### src/rtl/stopwatch_ctrl_if.sv
// Stopwatch control interface.
// Bundles the debounced push-button inputs and the control/status outputs
// between the button conditioning side and the stopwatch datapath/LEDs.
//   btn_run_stop, btn_clear, btn_lap : debounced buttons (async to clk)
//   tick      : one-cycle count pulse at TICK_HZ while running
//   clear     : one-cycle pulse, counter must zero
//   lap_hold  : level, display freezes while 1
//   state_o   : current state (0 STOP, 1 RUN, 2 CLEAR)
//   led_run   : 1 while running
//   led_stop  : 1 while stopped
// master = button/datapath side, slave = stopwatch_ctrl.
interface stopwatch_ctrl_if;
  logic       btn_run_stop;
  logic       btn_clear;
  logic       btn_lap;
  logic       tick;
  logic       clear;
  logic       lap_hold;
  logic [1:0] state_o;
  logic       led_run;
  logic       led_stop;

  modport master (
    output btn_run_stop, btn_clear, btn_lap,
    input  tick, clear, lap_hold, state_o, led_run, led_stop
  );

  modport slave (
    input  btn_run_stop, btn_clear, btn_lap,
    output tick, clear, lap_hold, state_o, led_run, led_stop
  );
endinterface

### src/rtl/stopwatch_ctrl.sv
// Stopwatch control FSM.
// Conditions three debounced buttons (2-flop sync + rising-edge detect),
// sequences STOP/RUN/CLEAR, divides clk down to the count tick, and drives
// the clear pulse, lap-freeze level and status LEDs.
// Ports:
//   clk   : system clock, rising edge
//   reset : synchronous, active-low
//   bus   : stopwatch_ctrl_if.slave (buttons in, control/status out)
module stopwatch_ctrl #(
  parameter int unsigned CLK_HZ  = 100_000_000,
  parameter int unsigned TICK_HZ = 100
) (
  input  logic              clk,
  input  logic              reset,
  stopwatch_ctrl_if.slave   bus
);

  localparam int unsigned DIV  = CLK_HZ / TICK_HZ;
  localparam int unsigned PW   = $clog2(DIV);
  localparam logic [PW-1:0] LAST = PW'(DIV - 1);

  typedef enum logic [1:0] {
    ST_STOP  = 2'd0,
    ST_RUN   = 2'd1,
    ST_CLEAR = 2'd2
  } state_t;

  // Button vector order: [0] run/stop, [1] clear, [2] lap
  logic [2:0]    btn;
  logic [2:0]    sync1;
  logic [2:0]    sync2;
  logic [2:0]    prev;
  logic [2:0]    press;
  state_t        state;
  logic [PW-1:0] prescaler;
  logic          lap_hold;

  assign btn = {bus.btn_lap, bus.btn_clear, bus.btn_run_stop};

  // press is registered so a button first sampled at edge k acts on the
  // FSM at edge k+3.
  always_ff @(posedge clk) begin
    if (!reset) begin
      sync1 <= '0;
      sync2 <= '0;
      prev  <= '0;
      press <= '0;
    end else begin
      sync1 <= btn;
      sync2 <= sync1;
      prev  <= sync2;
      press <= sync2 & ~prev;
    end
  end

  always_ff @(posedge clk) begin
    if (!reset) begin
      state     <= ST_STOP;
      prescaler <= '0;
      lap_hold  <= 1'b0;
    end else begin
      case (state)
        ST_STOP: begin
          if (press[1])
            state <= ST_CLEAR;
          else if (press[0])
            state <= ST_RUN;
          if (press[2])
            lap_hold <= 1'b0;
        end
        ST_RUN: begin
          if (press[0])
            state <= ST_STOP;
          if (press[2])
            lap_hold <= ~lap_hold;
          if (prescaler == LAST)
            prescaler <= '0;
          else
            prescaler <= prescaler + PW'(1);
        end
        ST_CLEAR: begin
          state     <= ST_STOP;
          prescaler <= '0;
          lap_hold  <= 1'b0;
        end
        default: state <= ST_STOP;
      endcase
    end
  end

  assign bus.tick     = (state == ST_RUN) && (prescaler == LAST);
  assign bus.clear    = (state == ST_CLEAR);
  assign bus.lap_hold = lap_hold;
  assign bus.state_o  = state;
  assign bus.led_run  = (state == ST_RUN);
  assign bus.led_stop = (state == ST_STOP);

endmodule

### src/flat_wrapper.sv
// flat-port wrapper written by rule: the top's interface ports become plain ports
module stopwatch_ctrl_flat 
#(
  parameter int unsigned CLK_HZ  = 100_000_000,
  parameter int unsigned TICK_HZ = 100
)
  (clk, reset, bus_btn_run_stop, bus_btn_clear, bus_btn_lap, bus_tick, bus_clear, bus_lap_hold, bus_state_o, bus_led_run, bus_led_stop);
  stopwatch_ctrl_if bus_i ();
  input  logic clk;
  input  logic reset;
  input wire logic [$bits(bus_i.btn_run_stop)-1:0] bus_btn_run_stop;
  input wire logic [$bits(bus_i.btn_clear)-1:0] bus_btn_clear;
  input wire logic [$bits(bus_i.btn_lap)-1:0] bus_btn_lap;
  output wire logic [$bits(bus_i.tick)-1:0] bus_tick;
  output wire logic [$bits(bus_i.clear)-1:0] bus_clear;
  output wire logic [$bits(bus_i.lap_hold)-1:0] bus_lap_hold;
  output wire logic [$bits(bus_i.state_o)-1:0] bus_state_o;
  output wire logic [$bits(bus_i.led_run)-1:0] bus_led_run;
  output wire logic [$bits(bus_i.led_stop)-1:0] bus_led_stop;
  assign bus_i.btn_run_stop = bus_btn_run_stop;
  assign bus_i.btn_clear = bus_btn_clear;
  assign bus_i.btn_lap = bus_btn_lap;
  assign bus_tick = bus_i.tick;
  assign bus_clear = bus_i.clear;
  assign bus_lap_hold = bus_i.lap_hold;
  assign bus_state_o = bus_i.state_o;
  assign bus_led_run = bus_i.led_run;
  assign bus_led_stop = bus_i.led_stop;
  stopwatch_ctrl #(.CLK_HZ(CLK_HZ), .TICK_HZ(TICK_HZ)) u_core (.clk(clk), .reset(reset), .bus(bus_i));
endmodule
### config.mk
export PLATFORM = asap7
export DESIGN_NAME = stopwatch_ctrl_flat
export DESIGN_NICKNAME = d
export VERILOG_FILES = /design/src/rtl/stopwatch_ctrl_if.sv /design/src/rtl/stopwatch_ctrl.sv /design/src/flat_wrapper.sv
export SDC_FILE = /design/constraint.sdc
export NUM_CORES = 1
export LEC_CHECK = 0
export ABC_AREA = 1
export ABC_CLOCK_PERIOD_IN_PS = 290
export BUFFER_PORTS_ARGS = -buffer_cell BUFx2_ASAP7_75t_R
export CORE_UTILIZATION = 40
export CORNER = TC
export CTS_CLUSTER_DIAMETER = 50
export DETAILED_ROUTE_END_ITERATION = 12
export GPL_TIMING_DRIVEN = 0
export PLACE_DENSITY_LB_ADDON = 0.1
export SLEW_MARGIN = 20
export SYNTH_ARGS = -nofsm -noshare
export SYNTH_HDL_FRONTEND = slang
export SYNTH_SLANG_ARGS = --single-unit
### constraint.sdc
# times in ps, capacitances in fF
create_clock -name clk -period 290 [get_ports clk]
set_clock_uncertainty 10 [all_clocks]
set_input_delay 29 -clock clk [delete_from_list [all_inputs] [get_ports clk]]
set_output_delay 29 -clock clk [all_outputs]
set_load 5 [all_outputs]
==> results of run 1 <==
[flip-flops by register name, summed over array words and instances, names as in the netlist]
register             count
u_core.bus.lap_hold      1
u_core.bus.state_o       2
u_core.prescaler        20
u_core.press             3
u_core.prev              3
u_core.sync1             3
u_core.sync2             3
[power groups by stage]
stage	registers, mW	logic, mW	clock network, mW
floorplan	0.151	0.0114	0
global placement	0.152	0.0144	0
detailed placement	0.152	0.0145	0
CTS	0.145	0.0164	0.0847
global route	0.145	0.0174	0.0873
finish	0.145	0.0164	0.0812
[cell families (layout without fill, tap and decap cells)]
logic type	count (synthesis)	in the layout	share of synthesized area (%)
and+or+nand+nor	123	123	41.52
AOI/OAI and AO/OA	42	42	16.50
buffers and inverters	36	80	6.871
DFF	35	35	35.11
[layout by cell type, fill, tap and decap left out, drive strengths merged]
cell,count
BUF,51
NOR2,48
DFFHQN,35
NAND2,32
INV,29
AND2,17
OAI21,13
AOI21,13
AND3,11
NOR3,7
NAND3,5
OA21,5
OA211,5
AO21,3
AND4,2
AO22,2
OR3,1
AOI22,1
[tightest hold or removal path: cells and delay by family]
| kind | cells | cell delay, ps |
|---|---|---|
| buffers and inverters | 3 | 48 |
| AND/OR/NAND/NOR | 1 | 17 |
[through the flow]
stage,instance area (um^2),total power [mW]
global route,34.61,0.2496
CTS,34.07,0.2460
finish,34.61,0.2425
global placement,31.61,0.1659
detailed placement,31.61,0.1660
floorplan,29.07,0.1629
[final cells by class]
cell class	instances	area share, %
Multi-Input combinational cell	165	48.74
Sequential cell	35	29.53
Timing Repair Buffer	36	8.425
Tap cell	62	5.223
Inverter	26	3.665
Buffer	10	2.527
Clock buffer	5	1.053
Clock inverter	3	0.8425
[routing by layer]
metal	track usage [%]	wire, um	share of wire, %	up-vias
M3	11.66	245	48	54
M4	1.800	22	4.3	10
M5	1.797	11	2.2	0
M6	0	0	0	0
M1	-	-	-	835
M7	0	0	0	-
M2	14.03	226	45	1082
[path summary, 6_finish.rpt]
check                          to  cells after the start  slack (ps)
max                      bus_tick                      5           6
min               u_core.sync1[2]                      4           8
max reg2reg  u_core.prescaler[17]                      9          13
min reg2reg        u_core.prev[0]                      1          35
[repair_timing]
action,4_1_cts,5_1_grt
setup buffers,14,5
endpoints found under the hold margin,5,0
hold buffers,7,0
endpoints found under the setup margin,7,2
pin swaps,2,2
resized for setup,5,4
==> run metrics, run 1 <==
switching share of power between 20 and 30%; chip height 10.53 um; CP delay by family, top simple AND/OR/NAND/NOR gates; # nets final 284; Final Cycle Share 97.94%; crit-path max FO 6; status finished, final reports clean; Worst-Margin Slew 97.94 ps; synth cell count leaders NOR2x1, DFFHQNx1, NAND2x1, INVx1, AND2x2; Final Hold Fails 0; ys flop type DFFHQNx1; routed vias 1981; Psw 0.06835 mW; worst-path cell chain AND3x1, NAND2x1, NOR2x1, AND3x1, BUFx3; DR WL/cell 1.480 um; crit path launch u_core.prescaler[11]; largest cells by area after synthesis DFFHQNx1, NOR2x1, NAND2x1, AOI21x1, OAI21x1; leading area contributor after synthesis DFFHQNx1; CP endpoint kind output pin; maxcap violations 0; Ports 12; DP HPWL ~370 um; RR Startpoint u_core.prescaler[3]; drt first pass iters 3; post-synthesis sequential area ratio about a third; fillers 419; RSZ-0062 raised after global routing yes; Pleak 31.71 nW; worst slack, placed 0.4296 ps; share of cells above drive strength 1 34.64%; sequential cell area 10.22 um^2; Post-DRT Antenna Nets 0; Slew Limit Fails 0; crit path DAT 245 ps; critical hold path startpoint bus_btn_lap; pwr dens 7005 mW/mm^2; initial DRC count 12; first-pass GRT wire length between 800 and 900 um; Async S/R FF share, synth 0%; DRC errors left 0; crit start category register; clk sinks 35; Worst path max stage delay 81 ps; I/O Buffers 10; Yosys top cell area share 35.11%; synthesis-stage register bit count 35; worst endpoint required time 251 ps; worst hold slack 8.423 ps; most common cell in the netlist NOR2x1; clk root buf BUFx2; Netlist cell types 23; Mean Syn Cell Area around 0.12 um^2; floorplan row count 31; synth warn 1; ANT cells 0; power share of the clock group 33.5%; vias per cell 5.792; Max-slew headroom 69.39%; Core Util, Final 48.78%; Num CTS Buffers 5; min Tclk post-route 284.0 ps; Clock Latency Late Sink 55 ps; number of global-route vias before repair 1841; Mapped Nets around 240; peak supply drop 1.728 mV; pin count of the biggest net entering global routing 14; Initial Utilization ~41%; WP buf/inv 1; Slowest cell on crit path DFFHQNx1; Mapped Area 29.07 um^2; multi-input logic area 16.87 um^2; Clock Tree Buf Depth 2; P&R area growth vs syn 19.06%; FMAX between 3000 and 4000 MHz; total die area between 100 and 150 um^2; Clock Pin Slew Worst Setup and Hold Paths 40 ps; Die Wd 10.53 um; htree depth 2; CP Class reg2out; internal power about 0.17 mW; final worst slack 5.965 ps; Placed Cells 308; wirelength, routed 506 um; total grt overflow 0; Flop pwr share roughly three fifths; endpoints failing setup 0; CTS tree built; HP Class in2reg; cells after synthesis 236; cell mode on critical path AND3x1; gp weighted congestion between 0.5 and 0.6; post-route insts no fill 342; GRT Resource Usage Total 6.021%; core area 70.96 um^2; post-route setup TNS 0 ps; Combinational Power Share 6.8%
No activity file was read; power rests on OpenSTA's default activity.
==> run 2: changes to the inputs <==
ABC_AREA = default   (was 1)
==> run 2 against run 1 <==
Against the previous run: the run now ends with setup timing unresolved; critical path type unchanged; design area is 8.8% lower; clock power is 9.5% higher; combinational power is 10% higher; wire length is 0.40% lower; die area is 9.5% lower; register-to-register slack worse by 31 ps; sequential share of layout area is 2.8 points higher; clock-buffer cell count is 1 higher; largest cell class unchanged; via count is 0.86% higher; setup slack worse by 30 ps; global-route usage is 0.42 points higher.
==> run metrics, run 2 <==
FMAX 3180 MHz; CP Class reg2out; RSZ-0062 raised after global routing yes; maxcap violations 0; core area between 60 and 70 um^2; post-route setup TNS -122.1 ps; Netlist cell types 28; first-pass GRT wire length just over 800 um; peak supply drop 1.407 mV; total die area 100.2 um^2; HP Class in2reg; min Tclk post-route 314.5 ps; clk root buf BUFx2; most common cell in the netlist DFFHQNx1; grt M4 use 2.000%; Largest register FFs 20; Max-slew headroom 85.44%; commonest non-fill, non-tap cell in the layout DFFHQNx1; failing checks setup timing; crit path DAT 275 ps; Slew Limit Fails 0; Yosys top cell area share 39.75%; leading area contributor after synthesis DFFHQNx1; clk sinks 35; Final Hold Fails 0; Pleak 32.33 nW; CP endpoint kind output pin; DP HPWL 346.7 um; Mapped Nets ~210; synth warn 1; GRT busiest layer M2; placed cell area roughly 28 um^2; wirelength, routed just over 500 um; # nets final 257; share of cells above drive strength 1 41.11%; status finished, violations left; ANT cells 0; Clock Pin Slew Worst Setup and Hold Paths around 37 ps; floorplan row count 29; routed vias between 1.5k and 2k; grt M3 use 13.14%; Worst-Margin Slew about 47 ps; fillers ~350; Power Total 0.2517 mW; reg-to-reg setup timing slack -18 ps; post-synthesis sequential area ratio 39.75%; RR Startpoint u_core.prescaler[1]; pwr dens between 7000 and 8000 mW/mm^2; Clock Latency Late Sink 54 ps; endpoints failing setup 9; largest cells by area after synthesis DFFHQNx1, OR4x1, INVx1, AND3x1, OR3x1; DRC errors left 0; pin count of the biggest net entering global routing 13; synthesis-stage register bit count 35; CTS tree built; crit path to bus_tick; total grt overflow 0; drt first pass iters 3; crit start category register; Async S/R FF share, synth 0%; I/O Buffers 11; commonest non-fill, non-tap cells in the layout DFFHQNx1, INVx1, BUFx2, BUFx3, OR4x1; DR WL/cell 1.621 um; final worst slack -24.49 ps; synth cell count leaders DFFHQNx1, INVx1, OR4x1, AND3x1, OR3x1; Clock Tree Buf Depth 2; P&R area growth vs syn 22.94%; gp weighted congestion 0.5577; Post-DRT Antenna Nets 0; Reg with most FFs u_core.prescaler; ys flop type DFFHQNx1; initial DRC count 46; r2r endpoint u_core.prescaler[14]; Final Cell Area 31.57 um^2; Mapped Area 25.68 um^2; M2 GRT Util ~14%; crit path launch u_core.prescaler[16]; crit-path max FO 4; Final Cycle Share 108.4%; Initial Utilization about two fifths; worst endpoint required time ~250 ps; Num CTS Buffers 5; Ports 12; Reg2Reg Depth 8; Mean Syn Cell Area roughly 0.12 um^2; htree depth 2; vias per cell around 6.4; Die Wd roughly 10 um; number of global-route vias before repair 1754; GRT Resource Usage Total 6.440%; chip height 10.01 um; cells after synthesis ~210
-- run 2: cell types whose count changed in the layout (fill, tap and decap cells not counted), sizes merged, moves of 7 or more --
cell | before | now
OR3 | 1 | 14
AOI21 | 13 | 2
NAND2 | 32 | 6
OR4 | 0 | 14
NOR2 | 48 | 11
OAI21 | 13 | 4
AO32 | 0 | 7
OR2 | 0 | 9
-- run 2: layout make-up --
class,count,area (um^2),share of cell area [%]
Buffer,10,0.9623,3.048
Clock buffer,6,0.5686,1.801
Clock inverter,2,0.1750,0.5543
Inverter,32,1.458,4.619
Multi-Input combinational cell,131,13.38,42.40
Sequential cell,35,10.21,32.33
Tap cell,58,1.691,5.358
Timing Repair Buffer,37,3.120,9.885
-- run 2: worst min-delay path by stage --
stage / cells past startpoint / endpoint / start / slack (ps)
2_1_floorplan: 1 / u_core.sync1[0] / bus_btn_run_stop / 25
3_3_place_gp: 1 / u_core.sync2[1] / u_core.sync1[1] / 39
3_5_place_dp: 1 / u_core.press[0] / u_core.prev[0] / 40
4_1_cts: 3 / u_core.prescaler[19] / reset / 4
5_1_grt: 3 / u_core.prescaler[19] / reset / 4
6_report: 3 / u_core.prescaler[19] / reset / 5
-- run 2: cells by family (layout without fill, tap and decap cells) --
kind of cell              Yosys count  count (layout)  share of synthesized area [%]
xor gates and xnor gates            2               2                          1.249
and+or+nand+nor                    90              90                          32.88
buffers and inverters              43              87                          9.199
DFF                                35              35                          39.75
AOI/OAI and AO/OA                  39              39                          16.92
-- run 2: critical path: stages, from the launching register on --
cell and delay (ps):
DFFHQNx1 66, OR2x2 30, OR5x1 46, OR4x1 41
NOR2x1 13, BUFx3 24
-- run 2: per-layer routing --
metal,routed length (um),vias up,share of wire [%]
M1,-,819,-
M7,0,-,0
M3,255,95,51
M6,0,0,0
M4,34,13,6.7
M5,9,0,1.8
M2,204,1071,40
-- run 2: power breakdown --
group          leakage (nW)  switching (mW)  internal, mW
clock network         0.853          0.0533        0.0356
logic                  23.8         0.00992       0.00810
registers              7.72        0.000899         0.144
-- run 2: metrics by stage --
step                hold WS, ps  cells  setup WS (ps)  utilization [%]
floorplan                 25.05    209         0.3663                -
global placement          39.20    278         -17.72            45.34
detailed placement        40.32    278         -15.21            45.34
CTS                       4.311    300         -26.48            48.65
global route              4.064    311         -31.47            50.79
finish                    5.067    311         -24.49            50.79
-- run 2: repair_timing --
| item | in CTS | in global routing |
|---|---|---|
| endpoints found under the setup margin | 10 | 13 |
| hold buffers | 6 | 0 |
| hold endpoints to repair | 3 | 0 |
| pin swaps | 5 | 19 |
| resized for setup | 5 | 9 |
| setup buffers | 9 | 11 |
